## src/rtl/mem_stage.sv

```systemverilog
// rtl/mem_stage.sv - RV32I memory stage: EX/MEM register, data-bus master, load alignment
//
// Purpose: holds the EX/MEM pipeline register, issues data-memory transfers on a
// valid/ready bus, aligns/extends load data, and stalls the front of the pipe
// while a transfer waits. Misaligned accesses and bus timeouts are dropped with
// a one-cycle fault pulse and the rd write suppressed.
//
// Ports:
//   clk, rst                    clock (rising edge), asynchronous active-high reset
//   flushM                      load a bubble into EX/MEM instead of the EX outputs
//   alu_outE, dm_wdE, rdE       EX address/result, store data, destination register
//   reg_writeE, mem_readE,
//   mem_writeE, funct3E         EX control and access size/sign
//   resultM, rdM                registered ALU result (forwarding line), registered rd
//   reg_writeM, mem_to_regM     rd write enable (dropped on fault), WB load select
//   ld_dataM                    aligned/extended load data, nonzero only on the ready cycle
//   mem_stall                   freeze IF/ID/EX and EX/MEM
//   misalign_fault, bus_fault   one-cycle fault pulses
//   dbus_req, dbus_we,
//   dbus_addr, dbus_be,
//   dbus_wdata                  data-bus request, write flag, word address, byte enables, data
//   dbus_ready, dbus_rdata      transfer complete this cycle, read word

module mem_stage #(
  parameter int TIMEOUT = 16
) (
  input  logic        clk,
  input  logic        rst,
  input  logic        flushM,
  input  logic [31:0] alu_outE,
  input  logic [31:0] dm_wdE,
  input  logic [4:0]  rdE,
  input  logic        reg_writeE,
  input  logic        mem_readE,
  input  logic        mem_writeE,
  input  logic [2:0]  funct3E,
  output logic [31:0] resultM,
  output logic [4:0]  rdM,
  output logic        reg_writeM,
  output logic        mem_to_regM,
  output logic [31:0] ld_dataM,
  output logic        mem_stall,
  output logic        misalign_fault,
  output logic        bus_fault,
  output logic        dbus_req,
  output logic        dbus_we,
  output logic [31:0] dbus_addr,
  output logic [3:0]  dbus_be,
  output logic [31:0] dbus_wdata,
  input  logic        dbus_ready,
  input  logic [31:0] dbus_rdata
);

  localparam int CW = $clog2(TIMEOUT + 1);
  localparam logic [CW-1:0] CNT_MAX = CW'(TIMEOUT);

  typedef enum logic {S_IDLE, S_WAIT} state_t;

  state_t        state_q, state_d;
  logic [CW-1:0] cnt_q, cnt_d;

  logic        valid_q, valid_d;
  logic [31:0] alu_out_q, alu_out_d;
  logic [31:0] wd_q, wd_d;
  logic [4:0]  rd_q, rd_d;
  logic        reg_write_q, reg_write_d;
  logic        mem_read_q, mem_read_d;
  logic        mem_write_q, mem_write_d;
  logic [2:0]  funct3_q, funct3_d;

  logic        memop, mis, timeout;
  logic [7:0]  ld_byte;
  logic [15:0] ld_half;
  logic [31:0] ld_ext;

  // EX/MEM capture: frozen while stalled, so a flush during a stall is ignored.
  always_comb begin
    valid_d     = valid_q;
    alu_out_d   = alu_out_q;
    wd_d        = wd_q;
    rd_d        = rd_q;
    reg_write_d = reg_write_q;
    mem_read_d  = mem_read_q;
    mem_write_d = mem_write_q;
    funct3_d    = funct3_q;
    if (!mem_stall) begin
      valid_d     = ~flushM;
      alu_out_d   = alu_outE;
      wd_d        = dm_wdE;
      rd_d        = rdE;
      reg_write_d = reg_writeE & ~flushM;
      mem_read_d  = mem_readE & ~flushM;
      mem_write_d = mem_writeE & ~flushM;
      funct3_d    = funct3E;
    end
  end

  always_ff @(posedge clk or posedge rst) begin
    if (rst) begin
      state_q     <= S_IDLE;
      cnt_q       <= '0;
      valid_q     <= 1'b0;
      alu_out_q   <= '0;
      wd_q        <= '0;
      rd_q        <= '0;
      reg_write_q <= 1'b0;
      mem_read_q  <= 1'b0;
      mem_write_q <= 1'b0;
      funct3_q    <= '0;
    end else begin
      state_q     <= state_d;
      cnt_q       <= cnt_d;
      valid_q     <= valid_d;
      alu_out_q   <= alu_out_d;
      wd_q        <= wd_d;
      rd_q        <= rd_d;
      reg_write_q <= reg_write_d;
      mem_read_q  <= mem_read_d;
      mem_write_q <= mem_write_d;
      funct3_q    <= funct3_d;
    end
  end

  assign memop = valid_q & (mem_read_q | mem_write_q);
  assign mis   = ((funct3_q[1:0] == 2'b10) && (alu_out_q[1:0] != 2'b00)) ||
                 ((funct3_q[1:0] == 2'b01) && alu_out_q[0]);

  // Issue happens in IDLE with zero latency; WAIT keeps the request up while the
  // register is frozen, so address/data stay stable without extra holding regs.
  assign dbus_req = (state_q == S_WAIT) | (memop & ~mis);

  always_comb begin
    state_d = state_q;
    cnt_d   = cnt_q;
    timeout = 1'b0;
    case (state_q)
      S_IDLE: begin
        if (dbus_req && !dbus_ready) begin
          state_d = S_WAIT;
          cnt_d   = CW'(1);
        end
      end
      S_WAIT: begin
        if (dbus_ready) begin
          state_d = S_IDLE;
          cnt_d   = '0;
        end else if (cnt_q == CNT_MAX) begin
          timeout = 1'b1;
          state_d = S_IDLE;
          cnt_d   = '0;
        end else begin
          cnt_d = cnt_q + CW'(1);
        end
      end
      default: begin
        state_d = S_IDLE;
        cnt_d   = '0;
      end
    endcase
  end

  assign mem_stall      = dbus_req & ~dbus_ready & ~timeout;
  assign misalign_fault = memop & mis;
  assign bus_fault      = timeout;
  assign reg_writeM     = reg_write_q & ~misalign_fault & ~timeout;
  assign mem_to_regM    = valid_q & mem_read_q;
  assign resultM        = alu_out_q;
  assign rdM            = rd_q;

  assign dbus_we   = dbus_req & mem_write_q;
  assign dbus_addr = dbus_req ? {alu_out_q[31:2], 2'b00} : 32'd0;

  always_comb begin
    dbus_be    = 4'b0000;
    dbus_wdata = 32'd0;
    if (dbus_req) begin
      case (funct3_q[1:0])
        2'b00: begin
          dbus_be    = 4'b0001 << alu_out_q[1:0];
          dbus_wdata = {4{wd_q[7:0]}};
        end
        2'b01: begin
          dbus_be    = 4'b0011 << alu_out_q[1:0];
          dbus_wdata = {2{wd_q[15:0]}};
        end
        default: begin
          dbus_be    = 4'b1111;
          dbus_wdata = wd_q;
        end
      endcase
    end
  end

  always_comb begin
    ld_byte = dbus_rdata[7:0];
    case (alu_out_q[1:0])
      2'b01:   ld_byte = dbus_rdata[15:8];
      2'b10:   ld_byte = dbus_rdata[23:16];
      2'b11:   ld_byte = dbus_rdata[31:24];
      default: ld_byte = dbus_rdata[7:0];
    endcase
    ld_half = alu_out_q[1] ? dbus_rdata[31:16] : dbus_rdata[15:0];
    case (funct3_q)
      3'b000:  ld_ext = {{24{ld_byte[7]}}, ld_byte};
      3'b001:  ld_ext = {{16{ld_half[15]}}, ld_half};
      3'b100:  ld_ext = {24'd0, ld_byte};
      3'b101:  ld_ext = {16'd0, ld_half};
      default: ld_ext = dbus_rdata;
    endcase
  end

  // Only a completing read produces load data; everything else reads as zero.
  assign ld_dataM = (dbus_req & dbus_ready & ~dbus_we & mem_read_q) ? ld_ext : 32'd0;

endmodule

```

## config.mk

```make
export PLATFORM = asap7
export DESIGN_NAME = mem_stage
export DESIGN_NICKNAME = d
export VERILOG_FILES = /design/src/rtl/mem_stage.sv
export SDC_FILE = /design/constraint.sdc
export NUM_CORES = 1
export LEC_CHECK = 0
export BUFFER_PORTS_ARGS = -buffer_cell BUFx4_ASAP7_75t_R
export CAP_MARGIN = 5
export CORE_MARGIN = 1
export CORE_UTILIZATION = 46
export CORNER = TC
export DETAILED_ROUTE_END_ITERATION = 8
export GPL_TIMING_DRIVEN = 0
export HOLD_SLACK_MARGIN = 10.0
export PLACE_DENSITY = 0.81
export RECOVER_POWER = 50
export SKIP_LAST_GASP = 1
export SLEW_MARGIN = 10
export SYNTH_ARGS = -nofsm -noshare
export SYNTH_HDL_FRONTEND = slang
export SYNTH_SLANG_ARGS = --single-unit
```

## constraint.sdc

```tcl
# times in ps, capacitances in fF
create_clock -name clk -period 252 [get_ports clk]
set_input_delay 0 -clock clk [delete_from_list [all_inputs] [get_ports clk]]
set_output_delay 0 -clock clk [all_outputs]
set_load 2 [all_outputs]
```

==> run metrics, run 1 <==
Detail Placement HPWL between 1500 and 2000 um; slowest CP cell DFFASRHQNx1; Worst EP required 252 ps; TritonCTS Buffers 9; P per Cell Area roughly 14,000 nW/um^2; Post-Syn Area 78.6 um^2; worst slew pin tran about 170 ps; Cell Rows 48; adder-cell share of the synthesized area 0%; worst-path maximum fanout 10; Yosys top cell area share about 40%; #FFs+latches synth between 80 and 90; Worst-Skew Late Latency 69 ps; Hold WS 11.0 ps; detailed-route wire length per cell between 2 and 3 um; Synth area leaders DFFASRHQNx1 40%, AO21x1 11%, AND3x1 8.9%; CP startpoint funct3_q[0]; first-pass GRT wire length 4920 um; largest net degree at the start of global routing 38; synthesized area per cell about 0.12 um^2; commonest register cell after synthesis DFFASRHQNx1; GP Congestion ~0.60; synth cell count leaders 99 x AO21x1, 82 x DFFASRHQNx1, 81 x INVx1; CP Capture Type output pin; relative slew slack between 40 and 50%; Pleak 147 nW; NetSw 0.795 mW; RSZ-0062 raised after global routing yes; Hold Vio Cnt, Final 0; n_diodes 0; startpoint types flip-flop; complex-gate fraction of the synthesized area approximately 25%; Post-route DRC 0; Area growth syn-to-layout 86.6%; Hold Path Origin alu_outE[15]; Int Pwr 1.24 mW; Detailed Route Iter0 Violations between 300 and 400; XOR/XNOR share of the synthesized area 0.426%; Vias/cell around 7.5; fin crit period 373 ps; crit share post-route 148%; ys async rst share between 90% and 100%; status finished with violations; largest family of logic cells by synthesized area compound AO/OA/AOI/OAI gates; Reg power frac between 20% and 30%; Die Width around 15 um; die height 15.1 um; share of cells above drive strength 1 between 60% and 70%; CTS sink cnt between 80 and 90; sw frac between 30% and 40%; via count roughly 11,000; Yosys cell types 33; Detailed Route WL between 4000 and 5000 um; worst setup margin -121 ps; clk buf depth 2; top-count cell post-synth AO21x1; failing checks setup timing; Hold WC Path Type primary input to flip-flop; Slew Limit Fails 0; Final Util between 80 and 90%; H-tree lvl count 3; Synth Instances roughly 630; DIE AREA approximately 230 um^2; combinational fraction of design power between 60 and 70%; FMAX about 2700 MHz; Arr. time, crit path 373 ps; CP max stage delay roughly 69 ps; port buffer count approximately 250; maxcap violations 0; WS Path Type flip-flop to output pin; vias in the first global route about 9,000; clk slew on worst S/H paths slightly below 30 ps; clk root buf BUFx4; Core Footprint 169 um^2; GR Util All Layers ~17%; worst clock skew slightly below 6 ps; Ys Warns 1; critical-path cell list BUFx6f, INVx2, OA31x2, AOI21x1, INVx3, AND4x2, BUFx6f, OA21x2, BUFx4; simple-gate portion of the synthesized area between 20% and 30%; global route overflow 0; R2R Path Start funct3_q[0]; largest area contributor in the netlist DFFASRHQNx1; proportion of power drawn by the clock network roughly an eighth; worst vdd ir ~4.8 mV; Seq/Total Area, Yosys 39.5%; CTS tree built; Top cell by count, worst path BUFx6f; fill count 455; Routed Antenna Nets 0; initial core utilization a little under half; Boundary Pins between 200 and 300; first drt pass iteration count 5; Final setup viols around 190; NumNets Final ~1,400
[layer usage]
layer | wire length (um) | global-route usage (%)
M7 | 0 | 0
M6 | 6 | 0
M5 | 364 | 6.85
M4 | 709 | 5.71
M3 | 1980 | 37.6
M2 | 1030 | 34.4
[cells in the final DEF, fill, tap and decap left out, types with 2 or more instances in the layout]
cell and instances:
BUFx2 308, BUFx4 203, AO21x1 99, DFFASRHQNx1 82, TIEHIx1 82, AND3x1 79
INVx1 78, BUFx6f 75, AND2x2 56, OA21x2 33, OA211x2 33, BUFx3 28
NAND2x1 23, BUFx12f 21, AND2x4 20, OR2x2 17, BUFx4f 15, AO22x1 9
AOI211x1 8, INVx3 6, OR3x1 6, AOI21x1 4, NOR2x1 4, INVx2 2
OA31x2 2, AND4x1 2, NAND2x2 2, OAI21x1 2, AO32x1 2, AND4x2 2
TIELOx1 2, BUFx10 2, INVx5 2, BUFx5 2
[stage by stage]
| step | TNS (ps) | cell area (um^2) | cells | total power [mW] | worst slack (ps) |
|---|---|---|---|---|---|
| floorplan | -582 | 82.8 | 714 | 1.04 | -9.86 |
| global placement | -8375 | 111 | 1062 | 1.34 | -53.7 |
| detailed placement | -5224 | 112 | 1064 | 1.35 | -52.1 |
| CTS | -11260 | 142 | 1346 | 1.89 | -98.6 |
| global route | -15877 | 147 | 1413 | 2.06 | -122 |
| finish | -15937 | 147 | 1413 | 2.04 | -121 |
[flip-flops by register name (all words and copies together) (netlist names)]
register / flops
reg_write_q: 1
mem_read_q: 1
wd_q: 32
funct3_q: 3
cnt_q: 5
state_q: 1
resultM: 32
mem_write_q: 1
rdM: 5
valid_q: 1
[cell type report]
class / count / area [um^2] / area share, %
Sequential cell: 82 / 31.1 / 21.2
Inverter: 84 / 3.83 / 2.61
Tie cell: 84 / 3.67 / 2.50
Buffer: 54 / 7.90 / 5.39
Clock buffer: 11 / 1.33 / 0.904
Multi-Input combinational cell: 408 / 40.5 / 27.6
Timing Repair Buffer: 589 / 55.2 / 37.6
Clock inverter: 5 / 0.423 / 0.288
Tap cell: 96 / 2.80 / 1.91
[critical path: cells and delay by family (launching register included)]
kind / cells / cell delay, ps
simple gates: 1 / 50
compound gates: 3 / 73
flops: 1 / 69
buf+inv: 5 / 107
[worst paths after layout]
check,to,slack (ps),depth (start not counted)
setup / recovery,ld_dataM[13],-121,9
setup reg to reg,resultM[29],-79,11
min in group asynchronous,resultM[13],33,6
hold reg to reg,reg_write_q,62,1
hold / removal,resultM[15],11,5
max in group asynchronous,wd_q[7],155,6
[what timing repair did]
action | in CTS | in global routing
endpoints found under the setup margin | 186 | 185
gates cloned | 8 | 3
endpoints found under the hold margin | 164 | 41
pin swaps | 13 | 2
setup buffers | 32 | 4
resized for setup | 209 | 35
hold buffers | 226 | 66
[power by group through the flow]
stage / Clock [mW] / Sequential (mW) / Combinational (mW)
floorplan: 0 / 0.457 / 0.581
global placement: 0 / 0.464 / 0.877
detailed placement: 0 / 0.463 / 0.884
CTS: 0.247 / 0.450 / 1.20
global route: 0.269 / 0.462 / 1.32
finish: 0.266 / 0.462 / 1.31
[cells by family (layout without fill, tap and decap cells)]
family | Yosys count | in the layout
AND/OR/NAND/NOR | 214 | 214
AO/OA/AOI/OAI | 192 | 192
buffers and inverters | 140 | 743
flip-flops | 82 | 82
other | 2 | 84
XOR/XNOR | 2 | 2
No activity file was read; power rests on OpenSTA's default activity.
==> inputs of run 2 (changes only) <==
--- a/config.mk
+++ b/config.mk
@@ -15,6 +15,7 @@
 export HOLD_SLACK_MARGIN = 10.0
 export PLACE_DENSITY = 0.81
 export RECOVER_POWER = 50
+export SETUP_SLACK_MARGIN = 20.0
 export SKIP_LAST_GASP = 1
 export SLEW_MARGIN = 10
 export SYNTH_ARGS = -nofsm -noshare
==> run metrics, run 2 (synthesis results as in run 1) <==
Detail Placement HPWL 1810 um (-0.29%); clk root buf BUFx4; global route overflow 0 (unchanged); Cell Rows 48 (unchanged); commonest non-fill, non-tap cell in the layout BUFx2; worst setup margin -113 ps (+8.14 ps); maxcap violations 0 (unchanged); worst-path maximum fanout 10 (unchanged); slowest CP cell DFFASRHQNx1; hold depth 5 (unchanged); DIE AREA 227 um^2 (unchanged); TritonCTS Buffers 9 (unchanged); CTS sink cnt 82 (unchanged); FMAX 2740 MHz (+2.2%); sequential cell area 31.1 um^2 (unchanged); Slew Limit Fails 0 (unchanged); R2R Path Start funct3_q[0]; failing checks setup timing; Worst-Skew Late Latency 67 ps (about the same); Placed Cells 1,064 (unchanged); Hold Path End wd_q[30]; pre-CTS setup slack -52.1 ps (+0.0527 ps); clk buf depth 2 (unchanged); Area growth syn-to-layout 90.8%; Pleak 153 nW (+4.3%); Hold WS 13.4 ps (+2.41 ps); Core Footprint 169 um^2 (unchanged); clk slew on worst S/H paths 28 ps (about the same); die height 15.1 um (unchanged); RSZ-0062 raised after global routing yes; first drt pass iteration count 4 (-1); fin crit period 365 ps (-8.14 ps); Vias/cell 7.21 (-3.4%); Hold Vio Cnt, Final 0 (unchanged); Die Width 15.1 um (unchanged); status finished with violations; via count 10,400 (-1.4%); P per Cell Area 13,700 nW/um^2 (-1.2%); Worst EP required 252 ps (about the same); port buffer count 252 (unchanged); Total Neg Setup Slack -18,088 ps (-2151 ps); worst vdd ir 4.72 mV (-2.4%); Detailed Route WL 3950 um (-3.4%); Hold Path Origin dm_wdE[30]; fill count 459 (+0.88%); WS Path Type flip-flop to output pin; largest net degree at the start of global routing 41 (+7.9%); GP Congestion 0.599 (+0.35%); Post-DP Area 113 um^2 (+0.53%); initial core utilization 46.6% (unchanged); final non-filler cell total 1,442 (+2.1%); Top cell by count, worst path BUFx6f; H-tree lvl count 3 (unchanged); share of cells above drive strength 1 64.1% (+0.94 points); Detailed Route Iter0 Violations 281 (-7.6%); Boundary Pins 255 (unchanged); CP max stage delay 67 ps (-2 ps); worst slew pin tran 197 ps (+29.9 ps); first-pass GRT wire length 4540 um (-7.7%); setup slack, reg-to-reg -108 ps (-29 ps); post-route cell area 150 um^2 (+2.3%); critical-path cell list BUFx6f, XOR2x1, NAND2x1, AOI21x1, INVx3, BUFx6f, BUFx12f, BUFx6f, BUFx12f, AND2x2, BUFx4; worst clock skew 4.69 ps (-1.20 ps); Routed Antenna Nets 0 (unchanged); Final setup viols 183 (-1.1%); Arr. time, crit path 365 ps (-8 ps); Post-route DRC 0 (unchanged); CTS tree built; reg2reg path depth 14 (+3); NumNets Final 1,452 (+2.0%); relative slew slack 38.3% (-9.3 points); area of the multi-input gates 40.9 um^2 (+1.2%); n_diodes 0 (unchanged); Hold WC Path Type primary input to flip-flop; r2r endpoint wd_q[5]; most frequent cells in the layout 324 x BUFx2, 213 x BUFx4, 99 x AO21x1, 82 x DFFASRHQNx1, 82 x TIEHIx1; startpoint types flip-flop; vias in the first global route 8,518 (-3.3%); CP Capture Type output pin; crit share post-route 145% (-3.2 points); detailed-route wire length per cell 2.74 um (-5.3%); GR Util All Layers 16.0% (-1.4 points)
[run 2: cell count changes in the layout (fill, tap and decap cells not counted), sizes merged]
cell	change
BUF	+29
[run 2: layer usage]
| layer | up-vias | wire (um) | share of wire (%) | global-route usage [%] |
|---|---|---|---|---|
| M7 | - | 0 | 0 | 0 |
| M6 | 0 | 1 | 0.025 | 0 |
| M5 | 10 | 274 | 6.9 | 6.00 |
| M4 | 294 | 672 | 17 | 5.05 |
| M3 | 1397 | 1990 | 50 | 34.5 |
| M2 | 5258 | 1010 | 26 | 32.1 |
| M1 | 3435 | - | - | - |
[run 2: cell type report]
| cell class | count | area share [%] |
|---|---|---|
| Tap cell | 96 | 1.87 |
| Tie cell | 84 | 2.45 |
| Multi-Input combinational cell | 408 | 27.3 |
| Timing Repair Buffer | 616 | 38.7 |
| Clock buffer | 11 | 0.797 |
| Sequential cell | 82 | 20.7 |
| Inverter | 84 | 2.57 |
| Clock inverter | 5 | 0.301 |
| Buffer | 56 | 5.35 |
[run 2: power by group]
part | switching, mW | internal [mW]
combinational | 0.590 | 0.758
clock | 0.156 | 0.0955
sequential | 0.0468 | 0.410
total | 0.793 | 1.26
[run 2: worst max-delay path by stage]
stage / depth (start not counted) / to / start
5_1_grt: 11 / dbus_addr[22] / funct3_q[0]
4_1_cts: 9 / ld_dataM[7] / funct3_q[0]
6_report: 11 / dbus_addr[22] / funct3_q[0]
3_5_place_dp: 8 / ld_dataM[7] / mem_write_q
2_1_floorplan: 8 / funct3_q[2] / cnt_q[0]
3_3_place_gp: 8 / ld_dataM[7] / mem_write_q
[run 2: what timing repair did]
| item | CTS | global route |
|---|---|---|
| hold buffers | 225 | 81 |
| endpoints found under the hold margin | 163 | 42 |
| endpoints found under the setup margin | 185 | 186 |
| gates resized for setup | 159 | 75 |
| setup buffers | 31 | 12 |
| cloned | 11 | 2 |
| pin swaps | 51 | 35 |
[run 2: worst max-delay path: cells and delay by family (launching register included)]
| family | cells | cell delay, ps |
|---|---|---|
| XOR/XNOR | 1 | 28 |
| flip-flops | 1 | 67 |
| AND/OR/NAND/NOR | 2 | 35 |
| AO/OA/AOI/OAI | 1 | 18 |
| buffers and inverters | 7 | 143 |
[run 2: per-stage QoR]
| stage | power, mW | utilization [%] |
|---|---|---|
| floorplan | 1.05 | - |
| global placement | 1.35 | 66.3 |
| detailed placement | 1.36 | 66.7 |
| CTS | 1.85 | 83.3 |
| global route | 2.08 | 89.0 |
| finish | 2.06 | 89.0 |
==> inputs of run 3 (changes only) <==
==> constraint.sdc (replaced) <==
# times in ps, capacitances in fF
create_clock -name clk -period 252 [get_ports clk]
set_input_delay 75.6 -clock clk [delete_from_list [all_inputs] [get_ports clk]]
set_output_delay 75.6 -clock clk [all_outputs]
set_load 2 [all_outputs]
==> run metrics, run 3 (synthesis results as in run 1) <==
status finished with violations; failing checks setup timing; CTS sink cnt 82 (unchanged); DIE AREA 227 um^2 (unchanged); Boundary Pins 255 (unchanged); clk root buf BUFx4; Detailed Route WL 2740 um (-31%); reg2reg path depth 15 (+1); area of the multi-input gates 39.4 um^2 (-3.7%); first drt pass iteration count 4 (unchanged); M4 wire len 409 um (-39%); Placed Cells 1,064 (unchanged); Crit path max-delay family buffers and inverters; FMAX 2320 MHz (-15%); CTS tree built; Final Util 76.5% (-12 points); Final setup viols 189 (+3.3%); critical-path cell list BUFx6f, XOR2x1, NAND2x1, AOI21x1, INVx3, BUFx6f, BUFx12f, BUFx6f, OA211x2, BUFx4; P per Cell Area 14,900 nW/um^2 (+8.4%); relative slew slack 40.8% (+2.5 points); M3 Wirelength 1330 um (-33%); vias in the first global route 6,822 (-20%); Worst EP required 176 ps (-76 ps); worst setup margin -179 ps (-66.1 ps); Post-route DRC 0 (unchanged); share of cells above drive strength 1 57.1% (-7.0 points); Pleak 132 nW (-14%); TritonCTS Buffers 9 (unchanged); Hold WC Path Type primary input to flip-flop; slowest CP cell DFFASRHQNx1; worst clock skew 5.21 ps (+0.524 ps); largest net degree at the start of global routing 39 (-4.9%); GP Congestion 0.622 (+3.9%); fill count 750 (+63%); CP max stage delay 63 ps (-4 ps); Post-DP Area 113 um^2 (+0.13%); GR Util All Layers 12.1% (-3.9 points); worst vdd ir 4.21 mV (-11%); sequential cell area 31.1 um^2 (unchanged); cell depth of the worst setup path 10 (-1); final non-filler cell total 1,154 (-20%); startpoint types flip-flop; Hold WS 24.3 ps (+10.9 ps); CP Capture Type output pin; NumNets Final 1,164 (-20%); WS Path Type flip-flop to output pin; Total Neg Setup Slack -24,861 ps (-6773 ps); Arr. time, crit path 356 ps (-9 ps); maxcap violations 0 (unchanged); n_diodes 0 (unchanged); fin crit period 431 ps (+66.1 ps); Cell Rows 48 (unchanged); global route overflow 0 (unchanged); H-tree lvl count 3 (unchanged); Detail Placement HPWL 1840 um (+1.5%); detailed-route wire length per cell 2.37 um (-13%); commonest non-fill, non-tap cell in the layout BUFx4; hold depth 2 (-3); Slew Limit Fails 0 (unchanged); Vias/cell 6.89 (-4.4%); RSZ-0062 raised after global routing yes; Die Width 15.1 um (unchanged); hold buffers post-CTS 0 (-100%); clk buf depth 2 (unchanged); initial core utilization 46.6% (unchanged); worst-path maximum fanout 11 (+1); Area growth syn-to-layout 64.0%; M2 wire length 848 um (-16%); Routed Antenna Nets 0 (unchanged); first-pass GRT wire length 3490 um (-23%); clk slew on worst S/H paths 26 ps (-3 ps); most frequent cells in the layout 205 x BUFx4, 99 x AO21x1, 82 x DFFASRHQNx1, 82 x TIEHIx1, 79 x AND3x1; Detailed Route Iter0 Violations 181 (-36%); die height 15.1 um (unchanged); port buffer count 252 (unchanged); Hold Vio Cnt, Final 0 (unchanged); worst slew pin tran 189 ps (-7.95 ps); Crit path buffers/inverters 6 (-1); Worst-Skew Late Latency 65 ps (-2 ps); crit share post-route 171% (+26 points); Core Footprint 169 um^2 (unchanged); Top cell by count, worst path BUFx6f; via count 7,949 (-24%); post-route cell area 129 um^2 (-14%)
-- run 3: cell count changes in the layout (fill, tap and decap cells not counted), moves of 3 or more --
cell / before / now
INVx1: 78 / 48
INVx2: 2 / 31
AND2x4: 26 / 1
BUFx4: 213 / 205
BUFx5: 3 / 8
BUFx12f: 26 / 29
BUFx4f: 16 / 35
AND2x2: 50 / 75
BUFx2: 324 / 15
BUFx8: 0 / 4
BUFx6f: 67 / 51
BUFx3: 33 / 49
-- run 3: path summary, 6_finish.rpt --
path	from	end	slack [ps]
min in group asynchronous	rst	resultM[19]	59
hold reg to reg	reg_write_q	reg_write_q	63
setup reg to reg	funct3_q[0]	wd_q[15]	-114
hold / removal	flushM	valid_q	24
setup / recovery	funct3_q[0]	dbus_wdata[9]	-179
max in group asynchronous	rst	wd_q[18]	7
-- run 3: where the power goes --
group	leakage (nW)	switching, mW	internal (mW)
Sequential	14.4	0.0468	0.411
Clock	2.31	0.138	0.122
Combinational	115	0.511	0.687
-- run 3: layout make-up --
type                    count  share of cell area (%)
flip-flops and latches     82                    24.1
clock buffers              13                    1.25
tie cells                  84                    2.85
inverters                  84                    3.39
plain buffers              56                    6.48
well taps                  96                    2.17
multi-input cells         408                    30.6
clock inverters             3                   0.192
repair buffers            328                    29.0
-- run 3: metrics by stage --
| stage | worst slack [ps] | power, mW |
|---|---|---|
| 6_report | -179 | 1.92 |
| 5_1_grt | -189 | 1.96 |
| 4_1_cts | -172 | 1.66 |
| 3_5_place_dp | -134 | 1.36 |
| 3_3_place_gp | -131 | 1.35 |
| 2_1_floorplan | -81.1 | 1.05 |
-- run 3: routing by layer --
metal  track usage (%)  up-vias  part of all wire, %
M7                   0        -                    0
M5                5.45        0                  5.5
M6                   0        0                    0
M4                4.82      150                   15
M3                23.3      783                   49
M2                25.9     4157                   31
M1                   -     2859                    -
-- run 3: timing repair --
action                                  in CTS  in global routing
setup buffers                               16                 41
cloned                                       1                 16
pin swaps                                    3                 43
gates resized for setup                     49                214
endpoints found under the setup margin     224                224
